<file path="config.mk">
export PLATFORM = asap7
export DESIGN_NAME = argmax_top2
export DESIGN_NICKNAME = d
export VERILOG_FILES = /design/src/rtl/argmax_top2_pkg.sv /design/src/rtl/argmax_top2_cmp.sv /design/src/rtl/argmax_top2.sv
export SDC_FILE = /design/constraint.sdc
export NUM_CORES = 1
export LEC_CHECK = 0
export BUFFER_PORTS_ARGS = -buffer_cell BUFx4_ASAP7_75t_R
export CAP_MARGIN = 25
export CORE_MARGIN = 2.5
export CORE_UTILIZATION = 55
export CORNER = BC
export DETAILED_ROUTE_END_ITERATION = 7
export PLACE_DENSITY = 0.78
export RECOVER_POWER = 100
export SLEW_MARGIN = 20
export SYNTH_ARGS = -nofsm -noshare
export SYNTH_HDL_FRONTEND = slang
export SYNTH_SLANG_ARGS = --single-unit
</file>
<file path="constraint.sdc">
# times in ps, capacitances in fF
create_clock -name clk -period 1286 [get_ports clk]
set_input_delay 128.6 -clock clk [delete_from_list [all_inputs] [get_ports clk]]
set_output_delay 128.6 -clock clk [all_outputs]
set_load 2 [all_outputs]
</file>
<file path="src/rtl/argmax_top2_pkg.sv">
// Shared classifier definitions: logit count, logit width, class-index width, FSM states.
// Latency: n/a (types and constants only).
// Backpressure: n/a.
package argmax_top2_pkg;

  // Number of logits produced by the fully-connected classifier stage
  localparam int N_CLASSES = 10;

  // Signed width of each logit
  localparam int DATA_W = 32;

  // Width of the winning class index reported to software
  localparam int IDX_W = 4;

  // Classifier controller states
  typedef enum logic [1:0] {
    ST_IDLE = 2'd0,
    ST_SNAP = 2'd1,
    ST_SCAN = 2'd2,
    ST_DONE = 2'd3
  } state_t;

endpackage

</file>
<file path="src/rtl/argmax_top2_cmp.sv">
// Top-2 tracker step: folds one logit into the running (best, second, best index) triple.
// Latency: purely combinational, zero cycles.
// Backpressure: none; evaluated every cycle, the caller decides when to register.
module top2_cmp #(
  parameter int DATA_W = 32,
  parameter int IDX_W  = 4
) (
  input  logic                     first_i,
  input  logic signed [DATA_W-1:0] val_i,
  input  logic        [IDX_W-1:0]  idx_i,
  input  logic signed [DATA_W-1:0] best_i,
  input  logic signed [DATA_W-1:0] second_i,
  input  logic        [IDX_W-1:0]  best_idx_i,
  output logic signed [DATA_W-1:0] best_o,
  output logic signed [DATA_W-1:0] second_o,
  output logic        [IDX_W-1:0]  best_idx_o
);

  // Most negative representable logit; the runner-up starts here so any real value beats it
  localparam logic signed [DATA_W-1:0] MOST_NEG = {1'b1, {(DATA_W-1){1'b0}}};

  // Strict '>' keeps the earliest index on ties; an equal later value lands in second
  always_comb begin
    best_o     = best_i;
    second_o   = second_i;
    best_idx_o = best_idx_i;
    if (first_i) begin
      best_o     = val_i;
      second_o   = MOST_NEG;
      best_idx_o = idx_i;
    end else if (val_i > best_i) begin
      second_o   = best_i;
      best_o     = val_i;
      best_idx_o = idx_i;
    end else if (val_i > second_i) begin
      second_o   = val_i;
    end
  end

endmodule

</file>
<file path="src/rtl/argmax_top2.sv">
// Argmax with runner-up: snapshots the logits, scans one per cycle, reports index/max/second/margin.
// Latency: start sampled at edge N -> done visible after edge N+N_CLASSES+2.
// Backpressure: none; start is only honoured in IDLE, requests while busy/done are dropped.
module argmax_top2 #(
  parameter int N_CLASSES = argmax_top2_pkg::N_CLASSES,
  parameter int DATA_W    = argmax_top2_pkg::DATA_W
) (
  input  logic                                   clk,
  input  logic                                   reset,
  input  logic                                   start,
  input  logic signed [N_CLASSES-1:0][DATA_W-1:0] logits,
  output logic                                   busy,
  output logic                                   done,
  output logic [argmax_top2_pkg::IDX_W-1:0]      class_idx,
  output logic signed [DATA_W-1:0]               max_val,
  output logic signed [DATA_W-1:0]               second_val,
  output logic        [DATA_W-1:0]               margin
);

  import argmax_top2_pkg::*;

  localparam logic [IDX_W-1:0] LAST_IDX = IDX_W'(N_CLASSES - 1);

  // Controller state
  state_t state_q;
  state_t state_d;

  // Frozen copy of the logits so upstream may move on once the snapshot is taken
  logic [N_CLASSES-1:0][DATA_W-1:0] snap_q;

  // Index of the snapshot entry evaluated this cycle
  logic [IDX_W-1:0] cnt_q;

  // Running scan results
  logic signed [DATA_W-1:0] best_q;
  logic signed [DATA_W-1:0] second_q;
  logic        [IDX_W-1:0]  bidx_q;

  // Next values offered by the compare stage
  logic signed [DATA_W-1:0] cmp_best;
  logic signed [DATA_W-1:0] cmp_second;
  logic        [IDX_W-1:0]  cmp_idx;

  // Published results, only touched on the DONE transition
  logic                     done_q;
  logic        [IDX_W-1:0]  class_idx_q;
  logic signed [DATA_W-1:0] max_q;
  logic signed [DATA_W-1:0] second_val_q;
  logic        [DATA_W-1:0] margin_q;

  // One extra bit so the subtraction itself can never overflow
  logic signed [DATA_W:0]   diff;

  assign diff = $signed({best_q[DATA_W-1], best_q}) - $signed({second_q[DATA_W-1], second_q});

  top2_cmp #(
    .DATA_W (DATA_W),
    .IDX_W  (IDX_W)
  ) u_cmp (
    .first_i    (cnt_q == '0),
    .val_i      ($signed(snap_q[cnt_q])),
    .idx_i      (cnt_q),
    .best_i     (best_q),
    .second_i   (second_q),
    .best_idx_i (bidx_q),
    .best_o     (cmp_best),
    .second_o   (cmp_second),
    .best_idx_o (cmp_idx)
  );

  // State register; reset aborts any scan in flight
  always_ff @(posedge clk or posedge reset) begin
    if (reset) begin
      state_q <= ST_IDLE;
    end else begin
      state_q <= state_d;
    end
  end

  // Next-state: a single pass IDLE -> SNAP -> SCAN (N_CLASSES cycles) -> DONE -> IDLE
  always_comb begin
    state_d = state_q;
    case (state_q)
      ST_IDLE: if (start) state_d = ST_SNAP;
      ST_SNAP: state_d = ST_SCAN;
      ST_SCAN: if (cnt_q == LAST_IDX) state_d = ST_DONE;
      ST_DONE: state_d = ST_IDLE;
      default: state_d = ST_IDLE;
    endcase
  end

  // Output decode: busy covers the snapshot and scan phases only
  always_comb begin
    busy = 1'b0;
    case (state_q)
      ST_SNAP: busy = 1'b1;
      ST_SCAN: busy = 1'b1;
      default: busy = 1'b0;
    endcase
  end

  // Snapshot capture, once per accepted request
  always_ff @(posedge clk or posedge reset) begin
    if (reset) begin
      snap_q <= '0;
    end else if (state_q == ST_SNAP) begin
      snap_q <= logits;
    end
  end

  // Scan index: cleared while snapshotting, advanced once per scan cycle, parked on the last entry
  always_ff @(posedge clk or posedge reset) begin
    if (reset) begin
      cnt_q <= '0;
    end else if (state_q == ST_SNAP) begin
      cnt_q <= '0;
    end else if (state_q == ST_SCAN && cnt_q != LAST_IDX) begin
      cnt_q <= cnt_q + 1'b1;
    end
  end

  // Running top-2 accumulator, fed by the compare stage during the scan
  always_ff @(posedge clk or posedge reset) begin
    if (reset) begin
      best_q   <= '0;
      second_q <= '0;
      bidx_q   <= '0;
    end else if (state_q == ST_SCAN) begin
      best_q   <= cmp_best;
      second_q <= cmp_second;
      bidx_q   <= cmp_idx;
    end
  end

  // Publish results and pulse done on leaving DONE; outputs hold between completions
  always_ff @(posedge clk or posedge reset) begin
    if (reset) begin
      done_q       <= 1'b0;
      class_idx_q  <= '0;
      max_q        <= '0;
      second_val_q <= '0;
      margin_q     <= '0;
    end else begin
      done_q <= (state_q == ST_DONE);
      if (state_q == ST_DONE) begin
        class_idx_q  <= bidx_q;
        max_q        <= best_q;
        second_val_q <= second_q;
        // best >= second always holds, so the sign bit stays clear; clamp defensively if it ever does not
        margin_q     <= diff[DATA_W] ? '0 : diff[DATA_W-1:0];
      end
    end
  end

  assign done       = done_q;
  assign class_idx  = class_idx_q;
  assign max_val    = max_q;
  assign second_val = second_val_q;
  assign margin     = margin_q;

endmodule

</file>
==> results_dict.tcl, run 1 <==
set metrics [dict create \
    outcome "complete, but fails checks" \
    violations "capacitance limit, slew limit" \
    critPathArrivalTime_ps 918 \
    synth_cells 2973 \
    m4_length_mm 1.83 \
    synth_flop_cell "DFFASRHQNx1" \
    ys_async_sr_fraction_pct 100 \
    required_ps 1347 \
    max_freq_mhz 1170 \
    cts_hold_buffers 0 \
    crit_fanout 92 \
    hpwl_mm 8.60 \
    row_count 101 \
    synth_top_area_cell "DFFASRHQNx1" \
    r2r_setup_slack_ps 429 \
    wl_m2_mm 3.68 \
    ir_worst_vdd_mv 4.11 \
    drc_errors 0 \
    cap_violations 7 \
    endpoint "second_q[30]$_DFFE_PP0P_" \
    pwr_density_cell_nw_per_um2 9520 \
    gr-total-overflow 0 \
    drtIter0Drc 1041 \
    rr_worst_depth 15 \
    final_nets 4021 \
    critPathKind "register to register" \
    slew_viol_final 619 \
    postRouteAntennaNets 0 \
    yosysSeqAreaShare_pct 44.9 \
    wl_m3_mm 5.04 \
    cts-root-buf "BUFx8" \
    fin_crit_ps 857 \
    cts_resized 0 \
    power_leakage_nw 254 \
    die_area_sq_um 1060 \
    place_area_sq_um 474 \
    grt_pass1_wl_mm 16.4 \
    drive_above_1_share_pct 36.2 \
    rsz0062_at_grt "false" \
    cts_tree "built" \
    gp_congestion 0.609 \
    track_usage_pct 12.2 \
    grt_pass1_vias 26500 \
    relSlewSlack_pct -53.9 \
    coreArea_sq_um 750 \
    r2r-end "second_q[30]$_DFFE_PP0P_" \
    viasPerCell 7.82 \
    cts_made_buffers 26 \
    ys_seq_elements 495 \
    worstMarginPinSlew_ps 492 \
    portBuffers 424 \
    timing.final.crit_share_pct 66.6 \
    clk_latency_ps 79 \
    io_pins 425 \
    worst_clock_skew_ps 9.73 \
    netlist_area_sq_um 418 \
    yosysWarnings 1 \
    setup_violations 0 \
    synth_top_area_share_pct 44.9 \
    cts_setup_buffers 0 \
    finish.utilization_pct 64.6 \
    reg2reg_from "cnt_q[0]$_DFFE_PP0P_" \
    fill_cells 4068 \
    antenna_cells 0 \
    dieHeight_um 32.6 \
    post_synth.cell_area_avg_sq_um 0.141 \
    synth_cell_types 49 \
    crit_start "cnt_q[0]$_DFFE_PP0P_" \
    grt_max_degree 142 \
    syn_to_final_growth_pct 15.8 \
    avgRoutedWirePerCell_um 2.86 \
    drtPass1Iterations 4 \
    die_w_um 32.6 \
    cp-end-kind "register" \
    floorplan.initialDensity_pct 55.8 \
    clock_path_buffers 3 \
    fin_area_sq_um 485 \
    h-tree-depth 1 \
    via_count 31100 \
    clock-sinks 495 \
    fin_setup_tns_ps 0 \
    start_kind "register" \
    hold_path_class "register to register" \
    finalPower_mw 4.61 \
    finalHoldViolCount 0 \
    clk_pin_slew_ps 17 \
    routed_wirelength_mm 11.3 \
    synth_area_leaders "DFFASRHQNx1 (45%), OA21x2 (11%), NAND2x1 (8.7%)" \
]
[synthesized netlist by cell type, types with 4 or more instances]
library cell  instances
AND2x2               78
AND3x1               47
AND4x1               18
AND5x1                7
AO211x2               5
AO21x1              196
AO221x1              18
AO22x1               17
AO32x1               24
AOI211x1              6
AOI21x1               8
AOI221x1              4
AOI22x1              13
BUFx2               198
BUFx3                29
BUFx4f                5
BUFx6f               12
DFFASRHQNx1         495
INVx1               319
MAJx2                28
NAND2x1             414
NAND3x1               4
NOR2x1               61
NOR3x1                4
OA211x2             129
OA21x2              463
OA31x2                6
OAI21x1              14
OAI22x1              32
OR2x2                30
OR3x1               160
OR4x1                12
XNOR2x2              84
XOR2x2               11
[cell usage in the layout, fill, tap and decap left out, types with 12 or more instances in the layout]
cell type and n:
DFFASRHQNx1 495, TIEHIx1 495, OA21x2 463, BUFx4 424, NAND2x1 415, INVx1 319
AO21x1 196, OR3x1 160, OA211x2 129, XNOR2x2 84, AND2x2 79, NOR2x1 62
AND3x1 47, OAI22x1 32, OR2x2 30, MAJx2 28, BUFx16f 26, AO32x1 24
BUFx2 21, AND4x1 18, AO221x1 18, AO22x1 17, OAI21x1 14, AOI22x1 13
OR4x1 12
[worst min-delay path by stage]
stage                                start                     end  slack, ps  cells past startpoint
detailed placement   margin[0]$_DFFE_PP0P_   margin[0]$_DFFE_PP0P_         39                      1
global route         margin[0]$_DFFE_PP0P_   margin[0]$_DFFE_PP0P_         39                      1
floorplan           margin[10]$_DFFE_PP0P_  margin[10]$_DFFE_PP0P_         37                      1
CTS                  margin[6]$_DFFE_PP0P_   margin[6]$_DFFE_PP0P_         39                      1
global placement     margin[3]$_DFFE_PP0P_   margin[3]$_DFFE_PP0P_         38                      1
finish               margin[8]$_DFFE_PP0P_   margin[8]$_DFFE_PP0P_         39                      1
[worst max-delay path, cell delays in order, from the launching register on]
cell         delay [ps]
DFFASRHQNx1          39
BUFx2                62
BUFx2               103
OA211x2              91
OR3x1                22
AO32x1               38
NAND2x1              26
AND4x1               26
AND4x1               24
AND4x1               46
OA21x2               25
AO211x2              58
BUFx2                53
BUFx2                82
AO32x1               38
OA21x2               17
[per-stage QoR]
step / std cells / hold WS (ps) / setup WS (ps)
floorplan: 3467 / 37.3 / 205
detailed placement: 3918 / 38.7 / 580
CTS: 3966 / 38.8 / 577
global route: 3970 / 39.3 / 419
global placement: 3917 / 38.5 / 587
finish: 3970 / 38.5 / 429
[registers in the layout (all words and copies together) (netlist names)]
signal	count
snap_q	320
best_q	32
margin	32
max_val	32
second_q	32
second_val	32
bidx_q	4
class_idx	4
cnt_q	4
state_q	2
done	1
[kinds of logic after synthesis]
group | synth area share, %
xor+xnor | 3.64
other cells | 0.0105
buf+inv | 8.03
simple gates | 18.1
compound gates | 24.5
fa+ha+maj | 0.927
flops | 44.9
[where the power goes]
group	leakage, nW	internal (mW)	switching, mW
clock network	10.9	0.234	0.208
registers	60.2	1.05	0.271
logic	183	1.53	1.32
total	254	2.81	1.80
[cell type report]
type / count / area, sq um / share of cell area (%)
Sequential cell: 495 / 188 / 38.7
Multi-Input combinational cell: 1912 / 197 / 40.6
Tie cell: 495 / 21.7 / 4.47
Tap cell: 253 / 7.38 / 1.52
Clock buffer: 40 / 10.5 / 2.18
Timing Repair Buffer: 447 / 45.6 / 9.41
Inverter: 320 / 14.0 / 2.89
Clock inverter: 8 / 0.875 / 0.181
[routing by layer]
| metal | vias to the layer above | global-route usage [%] | part of all wire [%] |
|---|---|---|---|
| M1 | 10900 | - | - |
| M2 | 17000 | 27.6 | 32 |
| M3 | 2701 | 22.3 | 44 |
| M4 | 393 | 5.54 | 16 |
| M5 | 4 | 5.14 | 6.9 |
| M6 | 0 | 0 | 0 |
| M7 | - | 0 | 0 |
No activity file was read; power rests on OpenSTA's default activity.
==> run 2, diff against run 1 <==
- CORE_UTILIZATION: 55 -> 53
- clock period: 1286 -> 760 ps (I/O delays scaled with it)
==> run 2 against run 1 <==
  * Worst hold slack got worse by 29 ps
  * Critical path depth fell by 3
  * Register-to-register slack got worse by 320 ps
  * Sequential cell count did not move
  * Count of clock-buffer cells in the layout fell by 1
  * Sequential power rose by 69%
  * Wire length rose by 0.78%
  * Global-route usage fell by 0.26 points
  * The run still ends with capacitance limit, slew limit unresolved
  * Maximum frequency rose by 31%
  * Core utilization fell by 2.4 points
  * Total power rose by 69%
  * Clock power rose by 72%
==> results_dict.tcl, run 2 (synthesized netlist as in run 1, its figures left out) <==
set metrics [dict create \
    outcome "complete, but fails checks" \
    violations "capacitance limit, slew limit" \
    place_area_sq_um 474 \
    antenna_cells 0 \
    r2r-end "second_q[27]$_DFFE_PP0P_" \
    drtIter0Drc 1136 \
    whs_endpoint "snap_q[88]$_DFFE_PP0P_" \
    cts_made_buffers 27 \
    syn_to_final_growth_pct 16.0 \
    h-tree-depth 1 \
    fin_cells 3980 \
    preCtsSetupSlack_ps 171 \
    hold_path_class "primary input to register" \
    rsz0062_at_grt "false" \
    final_cell_mix "DFFASRHQNx1 (495), TIEHIx1 (495), OA21x2 (463)" \
    largest_register_ffs 320 \
    clk_pin_slew_ps 21 \
    worst_clock_skew_ps 14.5 \
    fin_area_sq_um 485 \
    die_w_um 33.1 \
    clock-sinks 495 \
    grt_max_degree 121 \
    critPathKind "register to register" \
    track_usage_pct 12.0 \
    cap_violations 5 \
    regMostFlops "snap_q" \
    routed_wirelength_mm 11.4 \
    grt_pass1_vias 26500 \
    worst_path_largest_cell_delay_ps 94 \
    crit_fanout 44 \
    reg2reg_from "cnt_q[1]$_DFFE_PP0P_" \
    coreArea_sq_um 779 \
    path_cells "AND2x2, AND2x2, OA211x2, OR3x1, XNOR2x2, AND4x1, AND4x1, AO22x1, AOI211x1, AO211x2, NAND2x2, OA21x2" \
    cp-end-kind "register" \
    timing.final.crit_share_pct 85.9 \
    avgRoutedWirePerCell_um 2.87 \
    clock_path_buffers 3 \
    finalWorstSetupSlack_ps 107 \
    whs_path_depth 2 \
    portBuffers 424 \
    fin_setup_tns_ps 0 \
    placed_cells 3927 \
    cts_tree "built" \
    gr-total-overflow 0 \
    start_kind "register" \
    r2r_setup_slack_ps 107 \
    via_count 31100 \
    pwr_density_cell_nw_per_um2 16100 \
    setup_violations 0 \
    required_ps 819 \
    ir_worst_vdd_mv 6.96 \
    final_nets 4027 \
    finalHoldViolCount 0 \
    fin_crit_ps 653 \
    power_leakage_nw 254 \
    cts-root-buf "BUFx8" \
    row_count 103 \
    cts_setup_buffers 0 \
    drc_errors 0 \
    worstMarginPinSlew_ps 446 \
    cp_slowest_cell "DFFASRHQNx1" \
    floorplan.initialDensity_pct 53.7 \
    critPathArrivalTime_ps 712 \
    io_pins 425 \
    viasPerCell 7.81 \
    min_from "logits[88]" \
    hpwl_mm 8.77 \
    die_area_sq_um 1100 \
    relSlewSlack_pct -39.5 \
    rr_worst_depth 12 \
    gp_congestion 0.610 \
    postRouteAntennaNets 0 \
    drive_above_1_share_pct 36.4 \
    grt_pass1_wl_mm 16.5 \
    drtPass1Iterations 4 \
    dieHeight_um 33.1 \
    clk_latency_ps 84 \
    slew_viol_final 573 \
    max_freq_mhz 1530 \
]
[run 2: how the worst max path moves through the flow]
stage                     slack (ps)                        to  depth (start not counted)            startpoint
after detailed placement         171  second_q[27]$_DFFE_PP0P_                         13  cnt_q[1]$_DFFE_PP0P_
after CTS                        164  second_q[27]$_DFFE_PP0P_                         13  cnt_q[1]$_DFFE_PP0P_
after global placement           174  second_q[27]$_DFFE_PP0P_                         12  cnt_q[1]$_DFFE_PP0P_
after global routing              98  second_q[20]$_DFFE_PP0P_                         12  cnt_q[1]$_DFFE_PP0P_
after floorplan                  210     best_q[0]$_DFFE_PP0P_                          1                 reset
final                            107  second_q[27]$_DFFE_PP0P_                         12  cnt_q[1]$_DFFE_PP0P_
[run 2: power breakdown]
part	internal [mW]	switching, mW	total [mW]
combinational	2.58	2.25	4.83
clock	0.396	0.364	0.761
sequential	1.77	0.459	2.23
total	4.74	3.07	7.82
[run 2: timing repair]
action / CTS / global route
hold endpoints to repair: 0 / 3
hold buffers: 0 / 1
gates resized for setup: 0 / 0
[run 2: final cells by class]
| type | instances | area [sq um] |
|---|---|---|
| clock buffer | 39 | 10.4 |
| clock inverter | 9 | 1.40 |
| fill | 4221 | 294 |
| inverter | 320 | 14.0 |
| multi-input combinational | 1912 | 197 |
| sequential | 495 | 188 |
| tap | 258 | 7.52 |
| tie | 495 | 21.7 |
| timing repair buffer | 452 | 45.9 |
[run 2: critical path: cells and delay by family, from the launching register on]
family | cells | cell delay [ps]
and+or+nand+nor | 6 | 271
AOI/OAI and AO/OA | 5 | 222
DFF | 1 | 94
xor gates and xnor gates | 1 | 26
[run 2: layer usage]
layer	vias up	global-route usage, %	part of all wire [%]	routed length [um]
M2	17100	27.0	32	3670
M6	0	0	0	0
M3	2653	21.8	44	5050
M1	10900	-	-	-
M4	397	5.13	16	1850
M7	-	0	0	0
M5	6	5.33	7.5	862
[run 2: stage by stage]
step	hold WS, ps	utilization [%]	power, mW
floorplan	37.3	-	6.44
CTS	7.45	62.4	7.73
finish	10.0	62.3	7.82
global placement	38.3	60.8	6.94
global route	6.22	62.3	8.03
detailed placement	38.7	60.9	6.98
==> run 3, diff against run 2 <==
- ABC_AREA: unset -> 1
- CORE_UTILIZATION: 53 -> 54
- PLACE_DENSITY: 0.78 -> 0.79
==> run 3 against run 2 <==
  * The flow still finishes with violations (capacitance limit, slew limit)
  * Cell area is 6.2% higher
  * Sequential cell count stayed put
  * Setup slack worse by 24 ps
  * Via count is 0.77% lower
  * Core utilization is 1.4 points higher
  * Clock skew is 1.5 ps lower
  * Wire length is 2.8% lower
  * Worst hold slack better by 0.40 ps
  * Register-to-register slack worse by 24 ps
  * First-iteration DRC count is 26% lower
  * Critical path type unchanged
  * Largest cell class unchanged
==> results_dict.tcl, run 3 <==
set metrics [dict create \
    h-tree-depth 1 \
    viasPerCell 7.05 \
    critical_path_buf_inv_count 3 \
    setup_violations 0 \
    synth_common_cells "NOR2x1 (629), DFFASRHQNx1 (495), AO21x1 (491)" \
    max_freq_mhz 1480 \
    synth_top_area_share_pct 42.3 \
    grt_pass1_vias 27300 \
    via_count 30800 \
    cp-end-kind "register" \
    m4_length_mm 1.62 \
    crit_fanout 60 \
    timing.final.crit_share_pct 89.1 \
    yosysWarnings 1 \
    ys_seq_elements 495 \
    grt_max_degree 137 \
    start_kind "register" \
    io_pins 425 \
    rsz0062_at_grt "false" \
    required_ps 819 \
    routed_wirelength_mm 11.1 \
    synth_cell_types 38 \
    coreArea_sq_um 810 \
    critPathArrivalTime_ps 736 \
    worst_path_largest_cell_delay_ps 78 \
    clock-sinks 495 \
    worst_clock_skew_ps 13.0 \
    outcome "complete, but fails checks" \
    fill_cells 4517 \
    post_synth.cell_area_avg_sq_um 0.134 \
    cts_setup_buffers 0 \
    cts_resized 0 \
    portBuffers 424 \
    gp_congestion 0.590 \
    cp_common_cell "NAND2x1" \
    fin_setup_tns_ps 0 \
    syn_to_final_growth_pct 16.3 \
    cts_tree "built" \
    final_cell_mix "NOR2x1 (628), DFFASRHQNx1 (495), TIEHIx1 (495)" \
    dieHeight_um 33.7 \
    synth_top_area_cell "DFFASRHQNx1" \
    cap_violations 3 \
    ys_async_sr_fraction_pct 100 \
    critPathKind "register to register" \
    final_nets 4413 \
    grt-busiest-layer "M2" \
    antenna_cells 0 \
    row_count 105 \
    gr-total-overflow 0 \
    wl_m3_mm 4.85 \
    drtIter0Drc 835 \
    synth_flop_cell "DFFASRHQNx1" \
    cts-root-buf "BUFx8" \
    drtPass1Iterations 4 \
    relSlewSlack_pct -50.2 \
    netlist_area_sq_um 443 \
    finalHoldViolCount 0 \
    drc_errors 0 \
    crit_family "simple AND/OR/NAND/NOR gates" \
    power_leakage_nw 256 \
    regMostFlops "snap_q" \
    hpwl_mm 8.70 \
    cts_hold_buffers 0 \
    ir_worst_vdd_mv 13.3 \
    grt_pass1_wl_mm 16.5 \
    floorplan.initialDensity_pct 54.8 \
    yosysSeqAreaShare_pct 42.3 \
    drive_above_1_share_pct 19.5 \
    path_cells "BUFx6f, AND2x2, NAND2x1, OA22x2, OAI21x1, XOR2x2, NOR2x1, NAND2x1, INVx1, NAND3x1, NOR2x1, AOI21x1, OAI21x1, NAND2x1, BUFx2, NAND2x1, NAND2x1" \
    avgRoutedWirePerCell_um 2.54 \
    track_usage_pct 11.4 \
    largest_register_ffs 320 \
    clk_latency_ps 83 \
    slew_viol_final 313 \
    grtUsagem4_pct 4.70 \
    fin_cells 4373 \
    worstMarginPinSlew_ps 481 \
    finalPower_mw 7.91 \
    final_common_cell "NOR2x1" \
    cp_slowest_cell "NAND2x1" \
    postRouteAntennaNets 0 \
    cts_made_buffers 27 \
    synth_most_common_cell "NOR2x1" \
    die_w_um 33.7 \
    clock_path_buffers 3 \
    fin_crit_ps 677 \
    placed_cells 4318 \
    clk_pin_slew_ps 15 \
    pwr_density_cell_nw_per_um2 15300 \
    synth_area_leaders "DFFASRHQNx1 (42%), NOR2x1 (12%), AO21x1 (9.7%)" \
    wl_m2_mm 3.94 \
    violations "capacitance limit, slew limit" \
    hold_path_class "primary input to register" \
    grt_use_m3_pct 20.4 \
    synth_cells 3300 \
    grt_util_m2_pct 27.3 \
    die_area_sq_um 1130 \
]
==> run 3: cell type report <==
cell class	instances	area [sq um]	share of cell area [%]
clock buffer	36	9.40	1.82
clock inverter	14	1.60	0.311
inverter	393	17.3	3.35
multi-input combinational	2215	224	43.4
sequential	495	188	36.4
tap	263	7.67	1.49
tie	495	21.7	4.20
timing repair buffer	462	46.7	9.05
==> run 3: cell families (layout without fill, tap and decap cells) <==
kind of cell | count (synthesis) | after routing | synth area share (%)
AO/OA/AOI/OAI | 897 | 897 | 20.9
XOR/XNOR | 112 | 112 | 4.05
adder cells (fa/ha/maj) | 16 | 16 | 0.490
buffers and inverters | 589 | 905 | 7.25
flip-flops | 495 | 495 | 42.3
other | 1 | 495 | 0.00986
AND/OR/NAND/NOR | 1190 | 1190 | 25.0
==> run 3: final timing paths <==
| kind | slack, ps | cells past startpoint | from | end |
|---|---|---|---|---|
| worst min-delay path | 10 | 2 | logits[132] | snap_q[132]$_DFFE_PP0P_ |
| worst min register to register | 45 | 2 | bidx_q[3]$_DFFE_PP0P_ | class_idx[3]$_DFFE_PP0P_ |
| max in group asynchronous | 315 | 4 | reset | snap_q[2]$_DFFE_PP0P_ |
| worst max-delay path | 83 | 17 | cnt_q[0]$_DFFE_PP0P_ | second_q[3]$_DFFE_PP0P_ |
| min in group asynchronous | 81 | 2 | reset | max_val[25]$_DFFE_PP0P_ |
| worst max register to register | 83 | 17 | cnt_q[0]$_DFFE_PP0P_ | second_q[3]$_DFFE_PP0P_ |
==> run 3: power by group <==
group / switching (mW) / internal [mW]
sequential: 0.466 / 1.63
combinational: 2.77 / 2.32
clock: 0.367 / 0.362
==> run 3: routing by layer <==
layer / up-vias / part of all wire [%]
M7: - / 0
M6: 0 / 0.027
M5: 2 / 6.2
M4: 309 / 15
M3: 2015 / 44
M2: 17000 / 35
M1: 11500 / -
==> run 3: stage by stage <==
step	util (%)	hold slack, ps	cell area [sq um]	setup WS (ps)
finish	63.7	10.4	516	82.5
global route	63.7	4.80	516	73.1
CTS	63.8	3.59	516	166
global placement	62.3	48.4	505	179
detailed placement	62.4	49.3	505	172
floorplan	-	46.5	465	210
==> run 3: worst reg2reg max path, delay by kind of cell (launching register included) <==
| kind | cells | stage delay, ps |
|---|---|---|
| flops | 1 | 77 |
| simple gates | 9 | 342 |
| compound gates | 4 | 96 |
| xor+xnor | 1 | 35 |
| buf+inv | 3 | 109 |
